**src/rtl/net_pkg.sv**
```systemverilog
// Shared types and helpers for the multi-driven net resolver.
// 4-state values are encoded 00=0, 01=1, 10=Z, 11=X.
package net_pkg;

  typedef enum logic [1:0] {
    L0 = 2'b00,
    L1 = 2'b01,
    LZ = 2'b10,
    LX = 2'b11
  } logic4_t;

  typedef enum logic [2:0] {
    WIRE    = 3'd0,
    WAND    = 3'd1,
    WOR     = 3'd2,
    TRIREG  = 3'd3,
    SUPPLY0 = 3'd4,
    SUPPLY1 = 3'd5
  } net_mode_e;

  // Pairwise wire combination: Z yields to the other side, disagreement is X.
  function automatic logic4_t resolve4(logic4_t a, logic4_t b);
    if (a == LZ) return b;
    if (b == LZ) return a;
    if (a == b)  return a;
    return LX;
  endfunction

  function automatic int unsigned cnt_width(int unsigned decay_txn);
    return (decay_txn == 0) ? 1 : $clog2(decay_txn + 1);
  endfunction

endpackage

```
**src/rtl/net_resolve_unit_if.sv**
```systemverilog
// Driver-set input stream and resolved-result output stream of the net resolver.
interface net_resolve_unit_if #(
  parameter int unsigned WIDTH = 6,
  parameter int unsigned NDRV  = 4
);

  logic                     in_valid;
  logic                     in_ready;
  logic [2:0]               mode;
  logic [NDRV*WIDTH*2-1:0]  drv_val;
  logic                     out_valid;
  logic                     out_ready;
  logic [WIDTH*2-1:0]       res_val;
  logic [WIDTH-1:0]         res_conflict;
  logic [WIDTH-1:0]         res_decayed;

  modport master (
    output in_valid, mode, drv_val, out_ready,
    input  in_ready, out_valid, res_val, res_conflict, res_decayed
  );

  modport slave (
    input  in_valid, mode, drv_val, out_ready,
    output in_ready, out_valid, res_val, res_conflict, res_decayed
  );

endinterface

```
**src/rtl/net_resolve_bit.sv**
```systemverilog
// Combinational resolver for one bit of a net: folds all drivers under the
// selected net kind and computes the next trireg charge and decay counter.
module net_resolve_bit
  import net_pkg::*;
#(
  parameter int unsigned NDRV      = 4,
  parameter int unsigned DECAY_TXN = 8,
  parameter int unsigned CNT_W     = cnt_width(DECAY_TXN)
) (
  input  logic [NDRV-1:0][1:0] drv_i,
  input  logic [2:0]           mode_i,
  input  logic [1:0]           charge_i,
  input  logic [CNT_W-1:0]     cnt_i,
  output logic [1:0]           val_o,
  output logic [1:0]           charge_o,
  output logic [CNT_W-1:0]     cnt_o,
  output logic                 conflict_o,
  output logic                 decayed_o
);

  localparam logic [CNT_W-1:0] CntMax = CNT_W'(DECAY_TXN);
  localparam logic [CNT_W-1:0] CntOne = CNT_W'(1);

  logic       has0, has1, hasx;
  logic4_t    wire_v;
  logic [1:0] wand_v, wor_v;
  logic [CNT_W-1:0] cnt_inc;

  always_comb begin
    has0   = 1'b0;
    has1   = 1'b0;
    hasx   = 1'b0;
    wire_v = LZ;
    for (int unsigned d = 0; d < NDRV; d++) begin
      has0   |= (logic4_t'(drv_i[d]) == L0);
      has1   |= (logic4_t'(drv_i[d]) == L1);
      hasx   |= (logic4_t'(drv_i[d]) == LX);
      wire_v  = resolve4(wire_v, logic4_t'(drv_i[d]));
    end
  end

  assign wand_v  = has0 ? L0 : hasx ? LX : has1 ? L1 : LZ;
  assign wor_v   = has1 ? L1 : hasx ? LX : has0 ? L0 : LZ;
  assign cnt_inc = (cnt_i == CntMax) ? cnt_i : cnt_i + CntOne;

  always_comb begin
    val_o      = wire_v;
    charge_o   = charge_i;
    cnt_o      = cnt_i;
    conflict_o = has0 && has1;
    decayed_o  = 1'b0;
    case (mode_i)
      WAND: begin
        val_o      = wand_v;
        conflict_o = 1'b0;
      end
      WOR: begin
        val_o      = wor_v;
        conflict_o = 1'b0;
      end
      TRIREG: begin
        if (wire_v != LZ) begin
          charge_o = wire_v;
          cnt_o    = '0;
        end else begin
          // Undriven: present the stored charge until the counter runs out.
          cnt_o = cnt_inc;
          val_o = charge_i;
          if ((DECAY_TXN != 0) && (cnt_inc == CntMax)) begin
            charge_o  = LX;
            val_o     = LX;
            decayed_o = 1'b1;
          end
        end
      end
      SUPPLY0: begin
        val_o      = L0;
        conflict_o = 1'b0;
      end
      SUPPLY1: begin
        val_o      = L1;
        conflict_o = 1'b0;
      end
      WIRE: ;
      default: conflict_o = 1'b1;
    endcase
  end

endmodule

```
**src/rtl/net_resolve_unit.sv**
```systemverilog
// Pipelined multi-driven net resolver: one registered result per accepted
// driver set, with per-bit trireg charge and decay counters.
module net_resolve_unit
  import net_pkg::*;
#(
  parameter int unsigned WIDTH     = 6,
  parameter int unsigned NDRV      = 4,
  parameter int unsigned DECAY_TXN = 8,
  parameter int unsigned CNT_W     = cnt_width(DECAY_TXN)
) (
  input  logic              clk,
  input  logic              rst_n,
  net_resolve_unit_if.slave bus
);

  localparam logic [2:0]             ModeWire   = WIRE;
  localparam logic [2:0]             ModeTrireg = TRIREG;
  localparam logic [WIDTH-1:0][1:0]  AllZ       = {WIDTH{2'b10}};
  localparam logic [WIDTH-1:0][1:0]  AllX       = {WIDTH{2'b11}};

  logic                        accept, mode_switch;
  logic                        out_valid_q, out_valid_d;
  logic [WIDTH-1:0][1:0]       res_val_q, res_val_d;
  logic [WIDTH-1:0]            res_conflict_q, res_conflict_d;
  logic [WIDTH-1:0]            res_decayed_q, res_decayed_d;
  logic [WIDTH-1:0][1:0]       charge_q, charge_d, charge_eff, charge_nx, val_nx;
  logic [WIDTH-1:0][CNT_W-1:0] cnt_q, cnt_d, cnt_eff, cnt_nx;
  logic [WIDTH-1:0]            conflict_nx, decayed_nx;
  logic [2:0]                  last_mode_q, last_mode_d;

  assign bus.in_ready     = !out_valid_q || bus.out_ready;
  assign accept           = bus.in_valid && bus.in_ready;
  assign bus.out_valid    = out_valid_q;
  assign bus.res_val      = res_val_q;
  assign bus.res_conflict = res_conflict_q;
  assign bus.res_decayed  = res_decayed_q;

  // Entering or leaving trireg discards any stored charge before resolving.
  assign mode_switch = (bus.mode != last_mode_q) &&
                       ((bus.mode == ModeTrireg) || (last_mode_q == ModeTrireg));
  assign charge_eff  = mode_switch ? AllX : charge_q;
  assign cnt_eff     = mode_switch ? '0 : cnt_q;

  for (genvar b = 0; b < WIDTH; b++) begin : g_bit
    logic [NDRV-1:0][1:0] drv_b;
    for (genvar d = 0; d < NDRV; d++) begin : g_drv
      assign drv_b[d] = bus.drv_val[(d*WIDTH+b)*2 +: 2];
    end

    net_resolve_bit #(
      .NDRV      (NDRV),
      .DECAY_TXN (DECAY_TXN),
      .CNT_W     (CNT_W)
    ) u_bit (
      .drv_i      (drv_b),
      .mode_i     (bus.mode),
      .charge_i   (charge_eff[b]),
      .cnt_i      (cnt_eff[b]),
      .val_o      (val_nx[b]),
      .charge_o   (charge_nx[b]),
      .cnt_o      (cnt_nx[b]),
      .conflict_o (conflict_nx[b]),
      .decayed_o  (decayed_nx[b])
    );
  end

  always_comb begin
    out_valid_d    = out_valid_q;
    res_val_d      = res_val_q;
    res_conflict_d = res_conflict_q;
    res_decayed_d  = res_decayed_q;
    charge_d       = charge_q;
    cnt_d          = cnt_q;
    last_mode_d    = last_mode_q;
    if (accept) begin
      out_valid_d    = 1'b1;
      res_val_d      = val_nx;
      res_conflict_d = conflict_nx;
      res_decayed_d  = decayed_nx;
      charge_d       = charge_nx;
      cnt_d          = cnt_nx;
      last_mode_d    = bus.mode;
    end else if (bus.out_ready) begin
      out_valid_d = 1'b0;
    end
  end

  always_ff @(posedge clk or negedge rst_n) begin
    if (!rst_n) begin
      out_valid_q    <= 1'b0;
      res_val_q      <= AllZ;
      res_conflict_q <= '0;
      res_decayed_q  <= '0;
      charge_q       <= AllX;
      cnt_q          <= '0;
      last_mode_q    <= ModeWire;
    end else begin
      out_valid_q    <= out_valid_d;
      res_val_q      <= res_val_d;
      res_conflict_q <= res_conflict_d;
      res_decayed_q  <= res_decayed_d;
      charge_q       <= charge_d;
      cnt_q          <= cnt_d;
      last_mode_q    <= last_mode_d;
    end
  end

endmodule

```
**src/flat_wrapper.sv**
```systemverilog
// flat-port wrapper written by rule: the top's interface ports become plain ports
module net_resolve_unit_flat import net_pkg::*;
#(
  parameter int unsigned WIDTH     = 6,
  parameter int unsigned NDRV      = 4,
  parameter int unsigned DECAY_TXN = 8,
  parameter int unsigned CNT_W     = cnt_width(DECAY_TXN)
)
  (clk, rst_n, bus_in_valid, bus_mode, bus_drv_val, bus_out_ready, bus_in_ready, bus_out_valid, bus_res_val, bus_res_conflict, bus_res_decayed);
  net_resolve_unit_if #(.WIDTH(WIDTH), .NDRV(NDRV)) bus_i ();
  input  logic clk;
  input  logic rst_n;
  input wire logic [$bits(bus_i.in_valid)-1:0] bus_in_valid;
  input wire logic [$bits(bus_i.mode)-1:0] bus_mode;
  input wire logic [$bits(bus_i.drv_val)-1:0] bus_drv_val;
  input wire logic [$bits(bus_i.out_ready)-1:0] bus_out_ready;
  output wire logic [$bits(bus_i.in_ready)-1:0] bus_in_ready;
  output wire logic [$bits(bus_i.out_valid)-1:0] bus_out_valid;
  output wire logic [$bits(bus_i.res_val)-1:0] bus_res_val;
  output wire logic [$bits(bus_i.res_conflict)-1:0] bus_res_conflict;
  output wire logic [$bits(bus_i.res_decayed)-1:0] bus_res_decayed;
  assign bus_i.in_valid = bus_in_valid;
  assign bus_i.mode = bus_mode;
  assign bus_i.drv_val = bus_drv_val;
  assign bus_i.out_ready = bus_out_ready;
  assign bus_in_ready = bus_i.in_ready;
  assign bus_out_valid = bus_i.out_valid;
  assign bus_res_val = bus_i.res_val;
  assign bus_res_conflict = bus_i.res_conflict;
  assign bus_res_decayed = bus_i.res_decayed;
  net_resolve_unit #(.WIDTH(WIDTH), .NDRV(NDRV), .DECAY_TXN(DECAY_TXN), .CNT_W(CNT_W)) u_core (.clk(clk), .rst_n(rst_n), .bus(bus_i));
endmodule
```
**config.mk**
```make
export PLATFORM = asap7
export DESIGN_NAME = net_resolve_unit_flat
export DESIGN_NICKNAME = d
export VERILOG_FILES = /design/src/rtl/net_pkg.sv /design/src/rtl/net_resolve_unit_if.sv /design/src/rtl/net_resolve_bit.sv /design/src/rtl/net_resolve_unit.sv /design/src/flat_wrapper.sv
export SDC_FILE = /design/constraint.sdc
export NUM_CORES = 1
export LEC_CHECK = 0
export BUFFER_PORTS_ARGS = -buffer_cell BUFx2_ASAP7_75t_R
export CORE_MARGIN = 0.75
export CORE_UTILIZATION = 28
export CORNER = BC
export DETAILED_ROUTE_END_ITERATION = 6
export PLACE_DENSITY_LB_ADDON = 0.3
export SETUP_SLACK_MARGIN = 10.0
export SLEW_MARGIN = 20
export SYNTH_ARGS = -nofsm -noshare
export SYNTH_HDL_FRONTEND = slang
export SYNTH_SLANG_ARGS = --single-unit
```
**constraint.sdc**
```tcl
# times in ps, capacitances in fF
create_clock -name clk -period 240 [get_ports clk]
set_input_delay 12 -clock clk [delete_from_list [all_inputs] [get_ports clk]]
set_output_delay 12 -clock clk [all_outputs]
set_load 1 [all_outputs]
```
==> results.yml, run 1 <==
power_and_ir_drop:
  ir_drop_v: 0.002712
  pwr-share-comb_pct: 38.7
  leakagePower_nw: 51.07
  swShare_pct: 39.06
  power.internal_mw: 0.6659
  clkPwrFrac_pct: 27.2
  pwr-share-seq_pct: 34.1
  p_sw_mw: 0.4269
  power.density_nw_per_um2: 11190
cts:
  clock-sinks: 64
  clockRootBuffer: "BUFx4"
  clkTransAtPathRegs_ps: 19
  clockBufferDepth: 2
  cts_made_buffers: 9
  cts_tree: "built"
  htreeDepth: 3
  clkLatencyLatePin_ps: 48
  cts_resized: 0
synthesis:
  synthesis.area_um2: 84.36
  synth_fa_ha_area_share_pct: 0
  netlist_top_cells_area: "DFFASRHQNx1 (29%), AO21x1 (6.0%), INVx1 (6.0%), OR3x1 (4.1%), AND3x1 (4.0%)"
  yosys.area_share.simple_pct: 24.82
  synth_comb_area_leader: "compound AO/OA/AOI/OAI gates"
  netlist_instances: 696
  synth_flop_cell: "DFFASRHQNx1"
  synth_compound_area_share_pct: 34.55
  synth_area_per_cell_um2: 0.1212
  synthDistinctLibCells: 41
  yosysWarnings: 1
  synthXorXnorAreaFrac_pct: 2.126
  yosysSeqAreaShare_pct: 28.76
  yosys.area.top_type: "DFFASRHQNx1"
  netlist.area_leader.share_pct: 28.76
  synthArstFlopShare_pct: 100.0
  ys_seq_elements: 64
floorplan:
  initial_core_util_pct: 28.16
  fp.coreArea_um2: 299.5
  die_y_um: 18.86
  ioPinCount: 81
  die_x_um: 18.86
  die-area_um2: 355.6
  rows: 64
routing:
  viasPerCell: 7.443
  dr.pass1.iters: 3
  dr_wl_m3_mm: 1.031
  ant_nets: 0
  drt_iter0_markers: 231
  wl_mm: 2.106
  wl_per_cell_um: 2.167
  wl_m2_um: 889
  drcViolationCount: 0
  m4WireLength_um: 138
  vias: 7235
sta:
  max-slew-margin-rel_pct: 76.63
  setup_viol: 0
  maxSlewViolCount: 0
  rsz0062_at_grt: "no"
  min_period_ps: 220.5
  tightestPinTransition_ps: 74.77
  fin_skew_ps: 2.789
  final-hold-violation-count: 0
  setup_tns_ps: 0
  max_freq_ghz: 4.536
  fin_crit_sh_pct: 91.86
critical_path:
  critPathMaxStageDelay_ps: 43
  cp-startpoint: "u_core.last_mode_q[2]"
  cp_slowest_cell: "XNOR2x2"
  crit_chain: "INVx1 -> OR3x1 -> XNOR2x2 -> OA31x2 -> AO22x1 -> OA21x2 -> OA22x2"
  r2r_start: "u_core.last_mode_q[2]"
  worst-setup-path-type: "register to register"
  critPathArrivalTime_ps: 255
  critPathCaptureType: "register"
  worst-path-max-fanout: 16
  critPathLaunchType: "register"
  worstPathRequired_ps: 275
global_routing:
  grt_pass1_wl_mm: 3.294
  overflow: 0
  grt_max_degree: 34
  grt_pass1_vias: 6488
  track_usage_pct: 7.141
cells_and_area:
  area_growth_pct: 15.76
  num_antenna_cells: 0
  final_layout_size_suffix_gt1_share_pct: 30.33
  finalNetCount: 894
  final_area_um2: 97.66
place:
  portBuffers: 80
  hpwlAfterDp_mm: 1.593
  globalplace.congestion: 0.5563
  post_dp_cell_area_um2: 95.25
min_path:
  hold_path.class: "input pin to asynchronous set/reset pin"
outcome:
  status: "finished, final reports clean"
job:
  maxCapViolCount: 0
kinds of logic (layout without fill, tap and decap cells):
kind of cell,Yosys count,in the layout
AND/OR/NAND/NOR,226,226
XOR/XNOR,11,11
AO/OA/AOI/OAI,240,240
flip-flops,64,64
buffers and inverters,154,239
other,1,64
repair_timing:
action	in CTS	in global routing
setup buffers	0	0
hold buffers	11	0
setup endpoints to repair	0	0
endpoints found under the hold margin	19	0
layout make-up:
type                       count  area [um^2]
tie                           64        2.799
sequential                    64        24.26
clock buffer                  10        1.094
tap                          128        3.732
multi-input combinational    477        51.88
clock inverter                 6       0.5103
timing repair buffer         108        8.354
inverter                     115        5.030
fill                        1479        201.9
per-layer routing:
layer,global-route usage (%),share of wire (%),vias up
M1,-,-,2737
M2,17.22,42,4056
M3,14.24,49,382
M4,1.471,6.6,60
M5,1.730,2.2,0
M6,0,0,0
M7,0,0,-
worst paths after layout:
check | slack [ps] | cells after the start | to
worst min-delay path | 1 | 4 | u_core.bus.res_decayed[4]
worst min register to register | 39 | 1 | u_core.charge_q[11]
min in group clk | 4 | 3 | u_core.cnt_q[6]
max in group asynchronous | 195 | 4 | u_core.bus.res_val[1]
worst max-delay path | 20 | 7 | u_core.charge_q[4]
worst max register to register | 20 | 7 | u_core.charge_q[4]
state kept, by name, summed over array words and instances, names as in the netlist:
name	count
u_core.bus.out_valid	1
u_core.bus.res_conflict	6
u_core.bus.res_decayed	6
u_core.bus.res_val	12
u_core.charge_q	12
u_core.cnt_q	24
u_core.last_mode_q	3
cells in the final DEF (no fill, tap or decap), drive strengths merged, types with 13 or more instances in the layout:
cell	n
NAND2	36
BUF	118
DFFASRHQN	64
NOR2	29
OR3	42
INV	121
OA21	33
AO21	58
OA22	19
AO22	18
AO221	13
AND2	17
AND3	39
AO32	27
OA211	20
OR2	20
AND4	17
TIEHI	64
power groups by stage:
stage | sequential (mW) | clock, mW | combinational (mW)
floorplan | 0.378 | 0 | 0.324
finish | 0.373 | 0.297 | 0.423
CTS | 0.373 | 0.299 | 0.425
global route | 0.375 | 0.314 | 0.445
global placement | 0.381 | 0 | 0.419
detailed placement | 0.381 | 0 | 0.420
critical path, delay by kind of cell (launching register included):
family,cells,cell delay [ps]
compound gates,4,84
xor+xnor,1,43
buf+inv,1,8
flops,1,41
simple gates,1,27
synthesized netlist by cell type, types with 2 or more instances:
master and number:
OA21x2 33, OR3x1 40, XNOR2x2 6, AO31x2 4
OA31x2 6, OAI22x1 4, OR5x1 3, NAND3x1 3
AOI211x1 4, AO211x2 2, AO21x1 58, AO22x1 18
OR3x2 2, BUFx2 29, DFFASRHQNx1 64, BUFx4f 3
AOI221x1 3, NOR2x1 29, AND3x1 39, OA211x2 20
AND2x2 17, OR2x2 20, NAND2x1 36, AO32x1 27
OAI21x1 12, BUFx3 5, AOI22x1 7, INVx1 115
AO221x1 13, OA22x2 19, XOR2x2 3, AND4x1 17
OR4x1 9, AOI21x1 10, AND5x1 8, NOR3x1 3
per-stage QoR:
step | utilization [%] | hold WS (ps) | power [mW] | setup slack, ps | std cells
detailed placement | 31.80 | 21.09 | 0.8007 | 24.53 | 945
finish | 32.60 | 1.486 | 1.093 | 19.54 | 972
floorplan | - | -13.79 | 0.7016 | 23.89 | 759
global route | 32.60 | 2.630 | 1.135 | 16.25 | 972
global placement | 31.80 | 20.61 | 0.8003 | 25.58 | 945
CTS | 32.60 | 1.352 | 1.097 | 21.39 | 972
(Power assumes the default switching activity.)
==> run 2: changes to the inputs <==
CORE_MARGIN = 2.5   (was 0.75)
==> run 2 against run 1 <==
Against the previous run: first-iteration DRC count decreased by 23%; critical path type unchanged; highest routed layer unchanged; combinational power about the same; core utilization is 0.72 points higher.
==> results.yml, run 2 (synthesis results as in run 1) <==
outcome:
  status: "finished, final reports clean"
critical_path:
  cp-startpoint: "u_core.last_mode_q[2]"
  timing.rr.end: "u_core.bus.res_val[11]"
  critPathCaptureType: "register"
  reg2reg_slack_ps: 22
  worstPathRequired_ps: 284
  r2r_start: "u_core.last_mode_q[2]"
  worst-path-max-fanout: 16
  critPathLaunchType: "register"
  critPathArrivalTime_ps: 262
  worstSetupEndpoint: "u_core.bus.res_val[11]"
  r2r_cells: 7
  worst-setup-path-type: "register to register"
sta:
  max-slew-margin-rel_pct: 76.72
  max_freq_ghz: 4.593
  setup_tns_ps: 0
  fin_skew_ps: 4.141
  final-hold-violation-count: 0
  setup_viol: 0
  tightestPinTransition_ps: 74.51
  fin_crit_sh_pct: 90.73
  min_period_ps: 217.7
  rsz0062_at_grt: "no"
  maxSlewViolCount: 0
cells_and_area:
  num_antenna_cells: 0
  final_cell_mix: "INVx1 (115), BUFx2 (94), DFFASRHQNx1 (64), TIEHIx1 (64), AO21x1 (58)"
  layout_commonest_cell: "INVx1"
  final_layout_size_suffix_gt1_share_pct: 30.58
  largest_reg_flops: 24
  area_growth_pct: 16.11
  finalNetCount: 897
  top_register: "u_core.cnt_q"
global_routing:
  grt_pass1_wl_mm: 3.472
  overflow: 0
  grt_max_degree: 31
  track_usage_pct: 5.334
  grt_pass1_vias: 6430
power_and_ir_drop:
  ir_drop_v: 0.003318
  power.density_nw_per_um2: 11180
  p_total_mw: 1.095
  leakagePower_nw: 51.11
cts:
  clock-sinks: 64
  clockRootBuffer: "BUFx4"
  cts_tree: "built"
  cts_made_buffers: 9
  clkTransAtPathRegs_ps: 19
  clkLatencyLatePin_ps: 50
  cts_setup_buffers: 0
  clockBufferDepth: 2
  htreeDepth: 3
floorplan:
  die_y_um: 22.36
  rows: 63
  ioPinCount: 81
  die_x_um: 22.36
  die-area_um2: 499.8
  fp.coreArea_um2: 293.9
  initial_core_util_pct: 28.70
routing:
  ant_nets: 0
  dr.pass1.iters: 3
  vias: 7315
  wl_per_cell_um: 2.330
  wl_mm: 2.267
  viasPerCell: 7.518
  drt_iter0_markers: 179
  drcViolationCount: 0
min_path:
  hold_path.class: "input pin to register"
place:
  hpwlAfterDp_mm: 1.775
  portBuffers: 80
  globalplace.congestion: 0.5618
job:
  maxCapViolCount: 0
## run 2: cell types whose count changed in the layout (fill, tap and decap cells not counted), sizes merged
cell,previous run,this run
BUF,118,120
CKINVDC,0,1
## run 2: how the worst min path moves through the flow
stage	to	cells past startpoint	start	slack, ps
6_report	u_core.cnt_q[8]	3	bus_drv_val[41]	2
5_1_grt	u_core.cnt_q[8]	3	bus_drv_val[41]	2
4_1_cts	u_core.cnt_q[8]	3	bus_drv_val[41]	0.7
3_5_place_dp	u_core.cnt_q[16]	1	rst_n	26
3_3_place_gp	u_core.cnt_q[16]	1	rst_n	27
2_1_floorplan	u_core.bus.res_val[11]	0	rst_n	-14
## run 2: layout make-up
type	count	area [um^2]
Clock inverter	7	0.8748
Sequential cell	64	24.26
Tap cell	126	3.674
Clock buffer	9	0.9185
Tie cell	64	2.799
Fill cell	1496	196.0
Timing Repair Buffer	111	8.515
Inverter	115	5.030
Multi-Input combinational cell	477	51.88
## run 2: worst max-delay path: stages, from the launching register on
cell	delay, ps
DFFASRHQNx1	41
INVx1	9
OR3x1	27
XNOR2x2	41
OR5x1	37
OA21x2	18
OA211x2	21
OA22x2	19
## run 2: per-stage QoR
step	cell area (um^2)	setup slack [ps]	std cells	hold slack, ps	util (%)
2_1_floorplan	87.12	23.89	759	-13.79	-
3_3_place_gp	95.13	27.43	943	26.51	32.37
3_5_place_dp	95.13	25.73	943	26.44	32.37
4_1_cts	97.95	22.69	973	0.7433	33.32
5_1_grt	97.95	17.24	973	1.663	33.32
6_report	97.95	22.26	973	1.641	33.32
## run 2: routing by layer
layer,track usage [%],part of all wire [%],routed length (um),vias to the layer above
M1,-,-,-,2743
M2,12.03,39,893,4106
M3,10.42,48,1087,398
M4,1.896,9.0,203,68
M5,1.566,3.6,82,0
M6,0,0,0,0
M7,0,0,0,-
## run 2: what timing repair did
item	CTS	global route
hold endpoints to repair	24	0
hold buffers	14	0
gates resized for setup	0	0
## run 2: where the power goes
part           switching, mW  internal, mW
logic                  0.228         0.196
registers             0.0268         0.346
clock network          0.186         0.111
total                  0.441         0.653
==> run 3: changes to the inputs <==
CORE_UTILIZATION = 60   (was 28)
==> run 3 against run 2 <==
Against the previous run: wire length is 8.5% lower; core utilization is 37 points higher; via count is 1.4% higher; final cell count is 4.8% lower; die area is 43% lower; flip-flop and latch count stayed put.
==> results.yml, run 3 (synthesis results as in run 1) <==
outcome:
  status: "finished, final reports clean"
cts:
  cts_made_buffers: 9
  clock-sinks: 64
  ctsHoldBuffers: 9
  clkTransAtPathRegs_ps: 16
  htreeDepth: 3
  clkLatencyLatePin_ps: 48
  cts_setup_buffers: 0
  cts_tree: "built"
  cts_resized: 0
  clockRootBuffer: "BUFx4"
  clockBufferDepth: 2
global_routing:
  grt_pass1_vias: 6529
  overflow: 0
  track_usage_pct: 8.588
  use_m4_pct: 3.626
  grt_use_m3_pct: 17.79
  grt_max_degree: 65
  grt_use_m2_pct: 17.63
  grt_busiest_layer: "M3"
  grt_pass1_wl_mm: 3.223
power_and_ir_drop:
  pwr-share-comb_pct: 38.1
  leakagePower_nw: 50.75
  swShare_pct: 36.53
  p_sw_mw: 0.4033
  ir_drop_v: 0.004748
  clkPwrFrac_pct: 28.0
  power.internal_mw: 0.7007
  p_total_mw: 1.104
  power.density_nw_per_um2: 11490
  pwr-share-seq_pct: 33.9
sta:
  final-hold-violation-count: 0
  rsz0062_at_grt: "no"
  fin_crit_sh_pct: 92.28
  fin_skew_ps: 3.443
  hold_slack_ps: 1.639
  timing.final.ws_setup_ps: 18.53
  min_period_ps: 221.5
  setup_viol: 0
  setup_tns_ps: 0
  max-slew-margin-rel_pct: 56.65
  tightestPinTransition_ps: 138.7
  max_freq_ghz: 4.515
  maxSlewViolCount: 0
routing:
  vias: 7420
  dr.pass1.iters: 4
  wl_mm: 2.074
  ant_nets: 0
  drcViolationCount: 0
  wl_per_cell_um: 2.240
  drt_iter0_markers: 233
  viasPerCell: 8.013
place:
  post_dp_cell_area_um2: 93.73
  dp.cells: 901
  pre_cts_slack_ps: 25.23
  hpwlAfterDp_mm: 1.611
  portBuffers: 80
  globalplace.congestion: 0.5708
cells_and_area:
  final_util_pct: 70.33
  final_area_um2: 96.13
  final_layout_size_suffix_gt1_share_pct: 30.00
  ff_latch_area_um2: 24.26
  largest_reg_flops: 24
  num_antenna_cells: 0
  num-fill-cells: 718
  multi_input_comb_area_um2: 51.88
  top_register: "u_core.cnt_q"
  final_cell_mix: "INVx1 (115), BUFx2 (91), DFFASRHQNx1 (64), TIEHIx1 (64), AO21x1 (58)"
  finalNetCount: 890
  final_cells: 926
  area_growth_pct: 13.95
  layout_commonest_cell: "INVx1"
floorplan:
  ioPinCount: 81
  die_x_um: 16.86
  die-area_um2: 284.2
  rows: 43
  die_y_um: 16.86
  initial_core_util_pct: 61.72
  fp.coreArea_um2: 136.7
critical_path:
  worst-path-max-fanout: 16
  critPathLaunchType: "register"
  worstPathRequired_ps: 273
  worst-setup-path-type: "register to register"
  critPathArrivalTime_ps: 255
  critPathCaptureType: "register"
job:
  maxCapViolCount: 0
min_path:
  hold_path.class: "input pin to asynchronous set/reset pin"
[run 3: changes by cell type in the layout (fill, tap and decap cells not counted), sizes merged]
cell / before / now
BUF: 120 / 118
CKINVDC: 1 / 0
INV: 121 / 117
[run 3: final cells by class]
type | count | area share (%)
Clock buffer | 14 | 1.653
Clock inverter | 2 | 0.1517
Inverter | 115 | 5.233
Multi-Input combinational cell | 477 | 53.97
Sequential cell | 64 | 25.24
Tap cell | 86 | 2.609
Tie cell | 64 | 2.912
Timing Repair Buffer | 104 | 8.236
[run 3: path summary, 6_finish.rpt]
path	end	from	slack, ps	depth (start not counted)
worst min register to register	u_core.bus.res_val[6]	u_core.bus.res_val[6]	39	1
worst max-delay path	u_core.charge_q[4]	u_core.last_mode_q[2]	19	7
worst max register to register	u_core.charge_q[4]	u_core.last_mode_q[2]	19	7
max in group asynchronous	u_core.bus.res_val[3]	rst_n	164	4
worst min-delay path	u_core.cnt_q[11]	rst_n	2	4
min in group clk	u_core.cnt_q[6]	bus_drv_val[38]	3	3
[run 3: layer usage]
metal,vias up,routed length [um]
M7,-,0
M6,0,0
M5,2,78
M4,85,321
M3,672,1046
M2,3933,627
M1,2728,-
[run 3: critical path, stage by stage (launching register included)]
cell and delay [ps]:
DFFASRHQNx1 41, INVx1 9, OR3x1 27, XNOR2x2 44, OA31x2 30, AO22x1 21
OA21x2 17, OA22x2 16
[run 3: power groups by stage]
| stage | Sequential [mW] | Combinational, mW | Clock (mW) |
|---|---|---|---|
| floorplan | 0.378 | 0.324 | 0 |
| global placement | 0.381 | 0.407 | 0 |
| detailed placement | 0.381 | 0.414 | 0 |
| CTS | 0.374 | 0.418 | 0.308 |
| global route | 0.376 | 0.438 | 0.322 |
| finish | 0.374 | 0.421 | 0.309 |
